$ cat src/rtl/regfile_pkg.sv
// -----------------------------------------------------------------------------
// regfile_pkg
//   Shared constants, helpers and types for the register-file write arbiter.
//   - RF_* localparams : default geometry (data/address width, requesters,
//                        write ports) used as parameter defaults by the RTL.
//   - depth_of()       : register count for a given address width.
//   - port_asg_t       : one write port's assignment for the current cycle
//                        (valid, destination register, granted requester).
//   The struct field widths follow RF_ADDR / RF_REQ, so retargeting the
//   arbiter geometry means changing these constants, not just the module
//   parameters.
// -----------------------------------------------------------------------------
package regfile_pkg;

  localparam int RF_DATA  = 32;
  localparam int RF_ADDR  = 5;
  localparam int RF_REQ   = 4;
  localparam int RF_WRITE = 2;

  localparam int RF_DEPTH = 1 << RF_ADDR;
  localparam int RF_SRC_W = (RF_REQ > 1) ? $clog2(RF_REQ) : 1;

  function automatic int depth_of(input int addr_w);
    return 1 << addr_w;
  endfunction

  typedef struct packed {
    logic                valid;
    logic [RF_ADDR-1:0]  addr;
    logic [RF_SRC_W-1:0] src;
  } port_asg_t;

endpackage

$ cat src/rtl/rr_port_pick.sv
// -----------------------------------------------------------------------------
// rr_port_pick
//   Combinational round-robin scan that hands out register-file write ports.
//   Requesters are visited starting at rr_ptr; each valid one is either
//   accepted as a zero-register write (no port), refused on an address clash
//   with an earlier grant, or given the lowest free port. Once every port is
//   taken the remaining requesters are refused.
//
//   Ports:
//     req_valid  in   REQ        requester has a write pending
//     req_addr   in   REQ*ADDR   destination register per requester (flat)
//     rr_ptr     in   SRC_W      first requester visited this cycle
//     block      in   1          refuse everything this cycle
//     ready      out  REQ        requester accepted this cycle
//     port_map   out  WRITE      per-port assignment (valid/addr/src)
//     any_acc    out  1          at least one requester accepted
//     last_idx   out  SRC_W      last accepted requester in scan order
// -----------------------------------------------------------------------------
module rr_port_pick
  import regfile_pkg::*;
#(
  parameter int ADDR     = RF_ADDR,
  parameter int REQ      = RF_REQ,
  parameter int WRITE    = RF_WRITE,
  parameter bit ZERO_REG = 1'b0,
  parameter int SRC_W    = RF_SRC_W
) (
  input  logic [REQ-1:0]      req_valid,
  input  logic [REQ*ADDR-1:0] req_addr,
  input  logic [SRC_W-1:0]    rr_ptr,
  input  logic                block,
  output logic [REQ-1:0]      ready,
  output port_asg_t [WRITE-1:0] port_map,
  output logic                any_acc,
  output logic [SRC_W-1:0]    last_idx
);

  logic [REQ-1:0][ADDR-1:0] addr_a;
  assign addr_a = req_addr;

  logic [SRC_W:0]   sum;
  logic [SRC_W-1:0] idx;
  logic             conflict;
  logic             placed;

  // NOTE: every variable written here gets a default before the scan, so no
  // path through the loop leaves a value unassigned and no latch is inferred.
  always_comb begin
    ready    = '0;
    port_map = '0;
    any_acc  = 1'b0;
    last_idx = '0;
    sum      = '0;
    idx      = '0;
    conflict = 1'b0;
    placed   = 1'b0;

    for (int k = 0; k < REQ; k++) begin
      // Rotate: idx = (rr_ptr + k) mod REQ without a divider.
      sum = {1'b0, rr_ptr} + (SRC_W+1)'(k);
      if (sum >= (SRC_W+1)'(REQ)) sum = sum - (SRC_W+1)'(REQ);
      idx = sum[SRC_W-1:0];

      // Ports fill from 0 upward, so the last port being taken means full.
      if (!block && req_valid[idx] && !port_map[WRITE-1].valid) begin
        if (ZERO_REG && addr_a[idx] == '0) begin
          ready[idx] = 1'b1;
          any_acc    = 1'b1;
          last_idx   = idx;
        end else begin
          conflict = 1'b0;
          for (int p = 0; p < WRITE; p++)
            if (port_map[p].valid && port_map[p].addr == addr_a[idx])
              conflict = 1'b1;

          if (!conflict) begin
            placed = 1'b0;
            for (int p = 0; p < WRITE; p++) begin
              if (!placed && !port_map[p].valid) begin
                port_map[p].valid = 1'b1;
                port_map[p].addr  = addr_a[idx];
                port_map[p].src   = idx;
                placed            = 1'b1;
              end
            end
            ready[idx] = 1'b1;
            any_acc    = 1'b1;
            last_idx   = idx;
          end
        end
      end
    end
  end

endmodule

$ cat src/rtl/regfile_wr_arb.sv
// -----------------------------------------------------------------------------
// regfile_wr_arb
//   Shares WRITE register-file write ports among REQ producers. Grants come
//   from a round-robin scan (rr_port_pick) and are registered straight onto
//   the register file's active-low write bus. A pending-write bitmap marks
//   registers whose write currently sits in the output stage.
//
//   Ports:
//     clk        in   1           clock
//     reset      in   1           synchronous active-high reset
//     req_valid  in   REQ         requester has a write pending
//     req_addr   in   REQ*ADDR    destination register per requester (flat)
//     req_data   in   REQ*DATA    write data per requester (flat)
//     req_ready  out  REQ         write accepted this cycle (combinational)
//     stall      in   1           blocks all grants this cycle
//     wr_waddr   out  WRITE*ADDR  register-file write address (registered)
//     wr_we_     out  WRITE       register-file write enable, active-low
//     wr_wdata   out  WRITE*DATA  register-file write data (registered)
//     pend       out  DEPTH       bit a set = write to register a in flight
// -----------------------------------------------------------------------------
module regfile_wr_arb
  import regfile_pkg::*;
#(
  parameter int DATA     = RF_DATA,
  parameter int ADDR     = RF_ADDR,
  parameter int REQ      = RF_REQ,
  parameter int WRITE    = RF_WRITE,
  parameter bit ZERO_REG = 1'b0
) (
  input  logic                  clk,
  input  logic                  reset,
  input  logic [REQ-1:0]        req_valid,
  input  logic [REQ*ADDR-1:0]   req_addr,
  input  logic [REQ*DATA-1:0]   req_data,
  output logic [REQ-1:0]        req_ready,
  input  logic                  stall,
  output logic [WRITE*ADDR-1:0] wr_waddr,
  output logic [WRITE-1:0]      wr_we_,
  output logic [WRITE*DATA-1:0] wr_wdata,
  output logic [depth_of(ADDR)-1:0] pend
);

  localparam int DEPTH = depth_of(ADDR);
  localparam int SRC_W = (REQ > 1) ? $clog2(REQ) : 1;

  logic [SRC_W-1:0]           rr_ptr;
  logic [REQ-1:0]             pick_ready;
  port_asg_t [WRITE-1:0]      port_map;
  logic                       any_acc;
  logic [SRC_W-1:0]           last_idx;
  logic [DEPTH-1:0]           pend_nxt;
  logic [REQ-1:0][DATA-1:0]   data_a;

  assign data_a = req_data;

  // Reset also blocks the scan, so nothing is granted or advanced under reset.
  rr_port_pick #(
    .ADDR     (ADDR),
    .REQ      (REQ),
    .WRITE    (WRITE),
    .ZERO_REG (ZERO_REG),
    .SRC_W    (SRC_W)
  ) u_pick (
    .req_valid (req_valid),
    .req_addr  (req_addr),
    .rr_ptr    (rr_ptr),
    .block     (stall | reset),
    .ready     (pick_ready),
    .port_map  (port_map),
    .any_acc   (any_acc),
    .last_idx  (last_idx)
  );

  assign req_ready = pick_ready & {REQ{~reset}};

  always_comb begin
    pend_nxt = '0;
    for (int p = 0; p < WRITE; p++)
      if (port_map[p].valid) pend_nxt[port_map[p].addr] = 1'b1;
    if (ZERO_REG) pend_nxt[0] = 1'b0;
  end

  // NOTE: all state here is updated with non-blocking assignments so every
  // register samples pre-edge values regardless of statement order.
  always_ff @(posedge clk) begin
    if (reset) begin
      rr_ptr   <= '0;
      wr_we_   <= '1;
      wr_waddr <= '0;
      wr_wdata <= '0;
      pend     <= '0;
    end else begin
      if (any_acc)
        rr_ptr <= (last_idx == SRC_W'(REQ-1)) ? '0 : last_idx + 1'b1;

      // Unassigned ports go idle but keep their last address/data.
      for (int p = 0; p < WRITE; p++) begin
        if (port_map[p].valid) begin
          wr_we_[p]                   <= 1'b0;
          wr_waddr[p*ADDR +: ADDR]    <= port_map[p].addr;
          wr_wdata[p*DATA +: DATA]    <= data_a[port_map[p].src];
        end else begin
          wr_we_[p] <= 1'b1;
        end
      end

      pend <= pend_nxt;
    end
  end

endmodule
$ cat config.mk
export PLATFORM = ihp-sg13g2
export DESIGN_NAME = regfile_wr_arb
export DESIGN_NICKNAME = d
export VERILOG_FILES = /design/src/rtl/regfile_pkg.sv /design/src/rtl/rr_port_pick.sv /design/src/rtl/regfile_wr_arb.sv
export SDC_FILE = /design/constraint.sdc
export NUM_CORES = 1
export LEC_CHECK = 0
export BUFFER_PORTS_ARGS = -buffer_cell sg13g2_buf_2
export CAP_MARGIN = 10
export CORE_ASPECT_RATIO = 1.1
export CORE_UTILIZATION = 56
export DETAILED_ROUTE_END_ITERATION = 12
export PLACE_DENSITY_LB_ADDON = 0.1
export SYNTH_ARGS = -nofsm -noshare
export SYNTH_HDL_FRONTEND = slang
export SYNTH_SLANG_ARGS = --single-unit
$ cat constraint.sdc
create_clock -name clk -period 2.7 [get_ports clk]
set_input_delay 0.27 -clock clk [delete_from_list [all_inputs] [get_ports clk]]
set_output_delay 0.27 -clock clk [all_outputs]
set_load 0.02 [all_outputs]
==> results.cfg, run 1 <==
[placed_design]
place_inst = 1520
port_buffers = 266
place_ws_ns = -0.0868
place_area_um2 = 19700
dp_hpwl_mm = 35.5
gp_congestion = 0.549

[die]
die_h_um = 214
coreArea_um2 = 28800
io_pins = 267
die_w_um = 198
tap_cells = 0
die_area_um2 = 42300
initial_core_util_pct = 56.6
num_rows = 47

[sta]
rsz0062_at_grt = true
drv_slew = 0
tns_ns = 0
worstMarginPinSlew_ns = 0.406
fin_skew_ns = 0.00648
fin_crit_sh_pct = 96.0
post-route-min-period_ns = 2.59
setup_violations = 0
slew_headroom_pct = 83.8
hold_viol = 0
layout_setup_ws_ns = 0.108
fmax_mhz = 386
drv_fanout = 1

[clocking]
cts_tree = built
clkTransAtPathRegs_ns = 0.03
htreeDepth = 4
hold_buffers = 0
clk_latency_ns = 0.30
clock-sinks = 110
cts-buffers-inserted = 17
clockRootBuffer = buf_8
clockBufferDepth = 2

[critical_path]
reg2reg_depth = 17
r2r-end = wr_wdata[39]$_SDFFE_PP0P_
endpoint = req_ready[2]
cp_max_fo = 6
worst-path-buf-inv = 5
path_depth = 15
critPathMaxStageDelay_ns = 0.22
worst_path_max_delay_cell = dfrbpq_2
crit_family = compound AO/OA/AOI/OAI gates
crit_chain = buf_8 -> nor2b_2 -> or4_1 -> a221oi_1 -> buf_2 -> and2_1 -> o21ai_1 -> a221oi_1 -> buf_2 -> a221oi_1 -> buf_2 -> nand2_1 -> o21ai_1 -> mux2_2 -> buf_8
cp-start-kind = register
reg2reg_slack_ns = 0.14
startpoint = rr_ptr[1]$_SDFFE_PP0P_
crit_arrival_ns = 2.32
r2r-start = rr_ptr[0]$_SDFFE_PP0P_
cp-end-kind = output port
critPathRequiredTime_ns = 2.43
path_class = register to output port

[layout]
final_core_util_pct = 72.2
nets = 1712
multi_input_area_um2 = 9580
n_antenna_cell = 0
area_growth_pct = 27.5
mostFrequentLayoutCells = buf_2, buf_1, a21oi_1, nand2_1, mux2_1
final_common_cell = buf_2
fillers = 1423
layout.cells.non_filler = 1557
seqCellArea_um2 = 5390
finalInstanceArea_um2 = 20800
drive_gt1_share_pct = 24.4

[grt]
grt_max_degree = 17
first_global_vias = 9324
grt-ovfl-total = 0
antenna_found_initial = 0
grt_first_pass_wirelength_mm = 64.4
grt.total_usage_pct = 13.2

[drt]
avgRoutedWirePerCell_um = 27.8
wirelength_mm = 43.3
drt_iter0_markers = 633
drt-metal2-wl_mm = 21.6
drcViolationCount = 0
vias = 9434
drtAntennaViolNets = 0
viasPerCell = 6.06
firstDrtPassIters = 5
metal3_length_mm = 19.7
wl_metal4_mm = 1.91

[run_status]
violations = max-fanout violations
status = finished, violations left

[logic_synthesis]
yosysTopAreaCellShare_pct = 33.0
ys_seq_area_share_pct = 33.0
synth_area_leader_cell = dfrbpq_1
netlist_top_cells_area = dfrbpq_1, mux2_1, a21oi_1, o21ai_1, nand2_1
ys_ff_latch = 110
netlist_area_um2 = 16300
syn_avg_cell_area_um2 = 15.0
yosys_warnings = 1
syn_inst = 1086
yosysUniqueCellTypes = 38

[worst_hold_path]
hold_path_class = input port to register
hold_path_depth = 3

[pwr]
p_leak_nw = 633
powerDensity_nw_per_um2 = 451
vdd_drop_max_v = 0.00751

[job]
maxCapViolations = 0
## synthesized netlist by cell type (all sizes together)
master,instances
and2,48
xor2,13
and3,5
o21ai,113
nand4,4
and4,2
nor2b,9
xnor2,16
a21oi,130
a21o,4
nor3,10
or3,37
nand3b,9
buf,117
mux4,18
nand3,84
nor2,39
tiehi,1
or2,7
a221oi,17
a22oi,8
inv,13
mux2,118
dfrbpq,110
nand2b,25
or4,3
nand2,126
## area by class of cell
cell class              count  area share (%)
clock buffers              17            3.60
inverters                  13           0.349
tie cells                 110            3.84
flip-flops and latches    110            25.9
repair buffers            460            20.2
multi-input cells         845            46.0
clock inverters             2          0.0523
## worst min path at each step
stage                                      to  slack (ns)                 startpoint
floorplan           wr_wdata[22]$_SDFFE_PP0P_        0.33  wr_wdata[22]$_SDFFE_PP0P_
global placement    wr_wdata[20]$_SDFFE_PP0P_        0.28  wr_wdata[20]$_SDFFE_PP0P_
detailed placement  wr_wdata[11]$_SDFFE_PP0P_        0.28  wr_wdata[11]$_SDFFE_PP0P_
CTS                    rr_ptr[0]$_SDFFE_PP0P_        0.22                      reset
global route        wr_wdata[34]$_SDFFE_PP0P_        0.22               req_data[34]
finish                 rr_ptr[0]$_SDFFE_PP0P_        0.24                      reset
## metal layers
| layer | share of wire (%) | vias up | track usage (%) |
|---|---|---|---|
| Metal5 | 0.12 | - | 0 |
| Metal4 | 4.4 | 7 | 0.370 |
| Metal3 | 46 | 319 | 21.2 |
| Metal2 | 50 | 4339 | 32.7 |
| Metal1 | - | 4769 | - |
## flip-flops by register name, indices dropped and copies added, names as in the netlist
| signal | flops |
|---|---|
| wr_we_ | 2 |
| rr_ptr | 2 |
| wr_wdata | 64 |
| pend | 32 |
| wr_waddr | 10 |
## power breakdown
group	total, mW	switching (mW)	internal, mW
Combinational	5.02	2.68	2.35
Sequential	2.99	0.158	2.83
Clock	1.37	0.481	0.890
Total	9.38	3.32	6.07
## what timing repair did
item | in CTS | in global routing
endpoints found under the setup margin | 19 | 46
setup buffers | 9 | 9
resized for setup | 11 | 36
pin swaps | 2 | 15
## per-stage QoR
step | hold WS, ns | power, mW
floorplan | 0.329 | 6.54
global placement | 0.281 | 7.74
detailed placement | 0.285 | 7.81
CTS | 0.223 | 9.24
global route | 0.215 | 9.87
finish | 0.242 | 9.38
## kinds of logic (layout without fill, tap and decap cells)
group / Yosys count / count (layout) / synth area share (%)
AO/OA/AOI/OAI: 272 / 272 / 16.0
XOR/XNOR: 29 / 29 / 2.58
buffers and inverters: 130 / 492 / 8.51
flip-flops: 110 / 110 / 33.0
multiplexers: 136 / 136 / 17.3
other: 1 / 110 / 0.0445
AND/OR/NAND/NOR: 408 / 408 / 22.5
## worst reg2reg max path, stage delays in order, from the launching register on
cell	delay, ns
dfrbpq_2	0.20
buf_8	0.10
buf_1	0.18
buf_2	0.18
nand3_1	0.12
a221oi_1	0.15
or3_1	0.13
a221oi_1	0.10
buf_2	0.11
buf_1	0.08
or3_1	0.18
buf_1	0.09
a21o_1	0.15
buf_4	0.11
buf_1	0.16
o21ai_1	0.13
a21oi_1	0.11
or3_1	0.17
(Power assumes the default switching activity.)
==> inputs of run 2 (changes only) <==
==> constraint.sdc (replaced) <==
create_clock -name clk -period 2.7 [get_ports clk]
set_input_delay 0.54 -clock clk [delete_from_list [all_inputs] [get_ports clk]]
set_output_delay 0.54 -clock clk [all_outputs]
set_load 0.02 [all_outputs]
==> run 2 against run 1 <==
The run ends with max-fanout violations, negative setup slack unresolved. First-iteration DRC count increased by 3.0%. Combinational power is 24% higher. Power up 13%. Sequential share of layout area down 2.4 points. Critical endpoint unchanged.
==> results.cfg, run 2 (synthesized netlist as in run 1, its figures left out) <==
[job]
maxCapViolations = 0

[layout]
drive_gt1_share_pct = 26.6
layout.cells.non_filler = 1683
n_antenna_cell = 0
final_common_cell = buf_2
largest-register = wr_wdata
reg_top3 = wr_wdata: 64 flops, pend: 32 flops, wr_waddr: 10 flops
nets = 1838
area_growth_pct = 40.5
mostFrequentLayoutCells = buf_2, buf_1, a21oi_1, nand2_1, mux2_1
largest_reg_flops = 64

[critical_path]
crit_family = compound AO/OA/AOI/OAI gates
cp_max_fo = 7
worst_path_max_delay_cell = dfrbpq_2
crit_chain = buf_8 -> buf_8 -> mux2_1 -> nand2_2 -> buf_2 -> a221oi_1 -> or3_1 -> a221oi_1 -> o21ai_1 -> a221oi_1 -> buf_2 -> nand2_2 -> o21ai_1 -> mux2_2 -> buf_8
critPathRequiredTime_ns = 2.16
path_depth = 15
path_class = register to output port
cp-start-kind = register
crit_arrival_ns = 2.35
critPathMaxStageDelay_ns = 0.26
cp-end-kind = output port
reg2reg_depth = 21
worst-path-buf-inv = 5

[die]
initial_core_util_pct = 56.6
coreArea_um2 = 28800
die_w_um = 198
die_h_um = 214
num_rows = 47
io_pins = 267
die_area_um2 = 42300
tap_cells = 0

[clocking]
cts_tree = built
cts-buffers-inserted = 17
clockBufferDepth = 2
clockRootBuffer = buf_8
clock-sinks = 110
hold_buffers = 0
htreeDepth = 4
clkTransAtPathRegs_ns = 0.03
clk_latency_ns = 0.32

[grt]
grt-ovfl-total = 0
grt_first_pass_wirelength_mm = 67.8
grt.total_usage_pct = 13.8
grt_max_degree = 17
antenna_found_initial = 0
first_global_vias = 9858

[sta]
fmax_mhz = 346
fin_skew_ns = 0.0295
post-route-min-period_ns = 2.89
tns_ns = -0.727
hold_viol = 0
rsz0062_at_grt = true
fin_crit_sh_pct = 107
drv_fanout = 1
setup_violations = 4
drv_slew = 0
worstMarginPinSlew_ns = 0.471
slew_headroom_pct = 81.2
layout_setup_ws_ns = -0.187
fin_hold_ws_ns = 0.296

[drt]
wirelength_mm = 45.4
viasPerCell = 5.99
firstDrtPassIters = 4
drtAntennaViolNets = 0
vias = 10100
drcViolationCount = 0
drt_iter0_markers = 652
avgRoutedWirePerCell_um = 27.0

[pwr]
comb_power_share_pct = 58.8
pwr-share-clk_pct = 13.0
powerDensity_nw_per_um2 = 462
total_power_mw = 10.6
p_leak_nw = 562
internal-power_mw = 7.02
sw_frac_of_total_pct = 33.7
switchingPower_mw = 3.57
vdd_drop_max_v = 0.00824
sequentialPowerShare_pct = 28.2

[run_status]
violations = max-fanout violations, negative setup slack
status = finished, violations left

[placed_design]
place_ws_ns = -0.167
dp_hpwl_mm = 36.4
place_inst = 1623
port_buffers = 266
gp_congestion = 0.557

[worst_hold_path]
hold_path_class = register to register
hold_path_depth = 2
## run 2: path summary, 6_finish.rpt
check / to / slack, ns / startpoint
max: req_ready[2] / -0.19 / rr_ptr[1]$_SDFFE_PP0P_
min: wr_wdata[6]$_SDFFE_PP0P_ / 0.30 / wr_wdata[6]$_SDFFE_PP0P_
max reg2reg: wr_wdata[61]$_SDFFE_PP0P_ / 0.03 / rr_ptr[1]$_SDFFE_PP0P_
min reg2reg: wr_wdata[6]$_SDFFE_PP0P_ / 0.30 / wr_wdata[6]$_SDFFE_PP0P_
## run 2: power by group through the flow
stage                     Sequential [mW]  Clock (mW)  Combinational [mW]
after floorplan                      3.19           0                3.35
after global placement               2.99           0                5.40
after detailed placement             3.00           0                5.48
after CTS                            2.98        1.40                5.64
after global routing                 3.01        1.47                6.62
final                                2.98        1.38                6.22
## run 2: metrics by stage
stage	util, %	cell area [µm²]
floorplan	-	17100
global placement	73.6	21200
detailed placement	73.6	21200
CTS	77.5	22300
global route	79.6	22900
finish	79.6	22900
## run 2: layout make-up
type | count | area, µm²
Multi-Input combinational cell | 845 | 9610
Timing Repair Buffer | 586 | 6300
Fill cell | 1219 | 5890
Sequential cell | 110 | 5390
Tie cell | 110 | 798
Clock buffer | 17 | 749
Inverter | 13 | 72.6
Clock inverter | 2 | 10.9
## run 2: timing repair
action                     4_1_cts  5_1_grt
resized for setup               24       58
setup endpoints to repair       17       74
setup buffers                   24       27
pin swaps                       12      105
## run 2: routing by layer
| metal | up-vias | routed length, µm | track usage, % |
|---|---|---|---|
| Metal5 | - | 17 | 0 |
| Metal4 | 4 | 2510 | 0.338 |
| Metal3 | 424 | 19800 | 21.5 |
| Metal2 | 4641 | 23000 | 35.1 |
| Metal1 | 5018 | - | - |
## run 2: worst register-to-register path, delay by kind of cell, from the launching register on
kind,cells,stage delay [ns]
multiplexers,1,0.18
AO/OA/AOI/OAI,6,0.75
AND/OR/NAND/NOR,4,0.42
flip-flops,1,0.26
buffers and inverters,10,0.96
==> inputs of run 3 (changes only) <==
--- a/config.mk
+++ b/config.mk
@@ -9,8 +9,10 @@
 export CAP_MARGIN = 10
 export CORE_ASPECT_RATIO = 1.1
 export CORE_UTILIZATION = 56
+export CTS_BUF_LIST = sg13g2_buf_8
 export DETAILED_ROUTE_END_ITERATION = 12
 export PLACE_DENSITY_LB_ADDON = 0.1
+export RECOVER_POWER = 50
 export SYNTH_ARGS = -nofsm -noshare
 export SYNTH_HDL_FRONTEND = slang
 export SYNTH_SLANG_ARGS = --single-unit
==> run 3 against run 2 <==
The run still ends with max-fanout violations, negative setup slack unresolved. Clock skew is 0.019 ns lower. Fmax increased by 0.56%. First-iteration DRC count decreased by 10%. Worst setup slack better by 0.016 ns. Critical endpoint unchanged.
==> results.cfg, run 3 (synthesized netlist as in run 1, its figures left out) <==
[clocking]
clk_latency_ns = 0.24
htreeDepth = 4
clockBufferDepth = 2
clockRootBuffer = buf_8
cts-buffers-inserted = 17
cts_tree = built
hold_buffers = 0
clock-sinks = 110
clkTransAtPathRegs_ns = 0.03

[drt]
drtAntennaViolNets = 0
viasPerCell = 5.97
wirelength_mm = 44.9
firstDrtPassIters = 5
avgRoutedWirePerCell_um = 26.7
drt_iter0_markers = 586
drcViolationCount = 0
vias = 10000

[layout]
largest_reg_flops = 64
final_common_cell = buf_1
reg_top3 = wr_wdata: 64 flops, pend: 32 flops, wr_waddr: 10 flops
n_antenna_cell = 0
fillers = 1345
area_growth_pct = 37.3
nets = 1835
finalInstanceArea_um2 = 22400
largest-register = wr_wdata
final_core_util_pct = 77.8
mostFrequentLayoutCells = buf_1, buf_2, a21oi_1, mux2_1, nand2_1
drive_gt1_share_pct = 22.2

[grt]
metal4_usage_pct = 0.571
grt_max_degree = 17
antenna_found_initial = 0
grt-busiest-layer = Metal2
grt-ovfl-total = 0
use_metal3_pct = 21.2
metal2_usage_pct = 34.5
first_global_vias = 9835
grt_first_pass_wirelength_mm = 67.2
grt.total_usage_pct = 13.7

[pwr]
p_leak_nw = 561
powerDensity_nw_per_um2 = 444
pwr-share-clk_pct = 8.8
comb_power_share_pct = 61.3
sequentialPowerShare_pct = 29.9
internal-power_mw = 6.49
vdd_drop_max_v = 0.00792
switchingPower_mw = 3.47
sw_frac_of_total_pct = 34.8

[sta]
fin_crit_sh_pct = 106
fin_skew_ns = 0.0104
drv_fanout = 1
drv_slew = 0
rsz0062_at_grt = true
fmax_mhz = 348
tns_ns = -0.675
hold_viol = 0
slew_headroom_pct = 80.7
worstMarginPinSlew_ns = 0.484
post-route-min-period_ns = 2.87
setup_violations = 4
layout_setup_ws_ns = -0.171

[die]
tap_cells = 0
die_w_um = 198
die_area_um2 = 42300
num_rows = 47
initial_core_util_pct = 56.6
die_h_um = 214
io_pins = 267
coreArea_um2 = 28800

[placed_design]
dp_hpwl_mm = 36.4
place_ws_ns = -0.167
gp_congestion = 0.557
place_area_um2 = 21200
port_buffers = 266

[critical_path]
crit_family = compound AO/OA/AOI/OAI gates
path_common_cell = a221oi_1
worst_path_max_delay_cell = or4_1
crit_arrival_ns = 2.33
path_depth = 15
cp-start-kind = input port
worst-path-buf-inv = 5
reg2reg_depth = 20
path_class = input port to output port
cp_max_fo = 5
critPathMaxStageDelay_ns = 0.21
crit_chain = buf_16 -> or2_1 -> or4_1 -> buf_1 -> a221oi_1 -> buf_2 -> and2_1 -> o21ai_1 -> a221oi_1 -> a221oi_1 -> buf_2 -> nand2_2 -> o21ai_1 -> mux2_2 -> buf_8
critPathRequiredTime_ns = 2.16
cp-end-kind = output port

[worst_hold_path]
hold_path_class = register to register
hold_path_depth = 2

[run_status]
status = finished, violations left
violations = max-fanout violations, negative setup slack

[job]
maxCapViolations = 0
[run 3: changes by cell type in the layout (fill, tap and decap cells not counted), sizes merged]
cell | before | now
buf | 603 | 600
[run 3: cell type report]
| type | count | area, µm² | share of cell area [%] |
|---|---|---|---|
| clock buffers | 17 | 401 | 1.79 |
| clock inverters | 2 | 10.9 | 0.0486 |
| inverters | 13 | 72.6 | 0.324 |
| multi-input cells | 845 | 9620 | 42.9 |
| flip-flops and latches | 110 | 5390 | 24.1 |
| tie cells | 110 | 798 | 3.56 |
| repair buffers | 583 | 6120 | 27.3 |
[run 3: through the flow]
stage | power, mW | std cells | hold slack, ns
6_report | 9.96 | 1680 | 0.294
5_1_grt | 10.5 | 1680 | 0.306
4_1_cts | 9.50 | 1663 | 0.297
3_5_place_dp | 8.48 | 1623 | 0.285
3_3_place_gp | 8.39 | 1623 | 0.282
2_1_floorplan | 6.54 | 1195 | 0.329
[run 3: repair_timing]
action	4_1_cts	5_1_grt
cloned	0	0
setup buffers	23	25
gates resized for setup	28	58
endpoints found under the setup margin	23	74
pin swaps	12	127
[run 3: layer usage]
layer   share of wire [%]  wire, µm
Metal4                5.1      2300
Metal3                 44     19800
Metal2                 51     22800
Metal5                  0         0
[run 3: path summary, 6_finish.rpt]
kind,slack (ns),to,startpoint
worst max-delay path,-0.17,req_ready[2],stall
worst min-delay path,0.29,wr_wdata[16]$_SDFFE_PP0P_,wr_wdata[16]$_SDFFE_PP0P_
worst max register to register,0.07,wr_wdata[46]$_SDFFE_PP0P_,rr_ptr[1]$_SDFFE_PP0P_
worst min register to register,0.29,wr_wdata[16]$_SDFFE_PP0P_,wr_wdata[16]$_SDFFE_PP0P_
[run 3: worst register-to-register path: cells and delay by family, from the launching register on]
kind | cells | stage delay, ns
multiplexers | 1 | 0.17
buffers and inverters | 9 | 0.89
AND/OR/NAND/NOR | 4 | 0.42
flip-flops | 1 | 0.27
AO/OA/AOI/OAI | 6 | 0.76
[run 3: power by group through the flow]
stage               sequential (mW)  combinational, mW  clock [mW]
floorplan                      3.19               3.35           0
global placement               2.99               5.40           0
detailed placement             3.00               5.48           0
CTS                            2.98               5.63       0.889
global route                   3.00               6.50       0.949
finish                         2.98               6.11       0.875
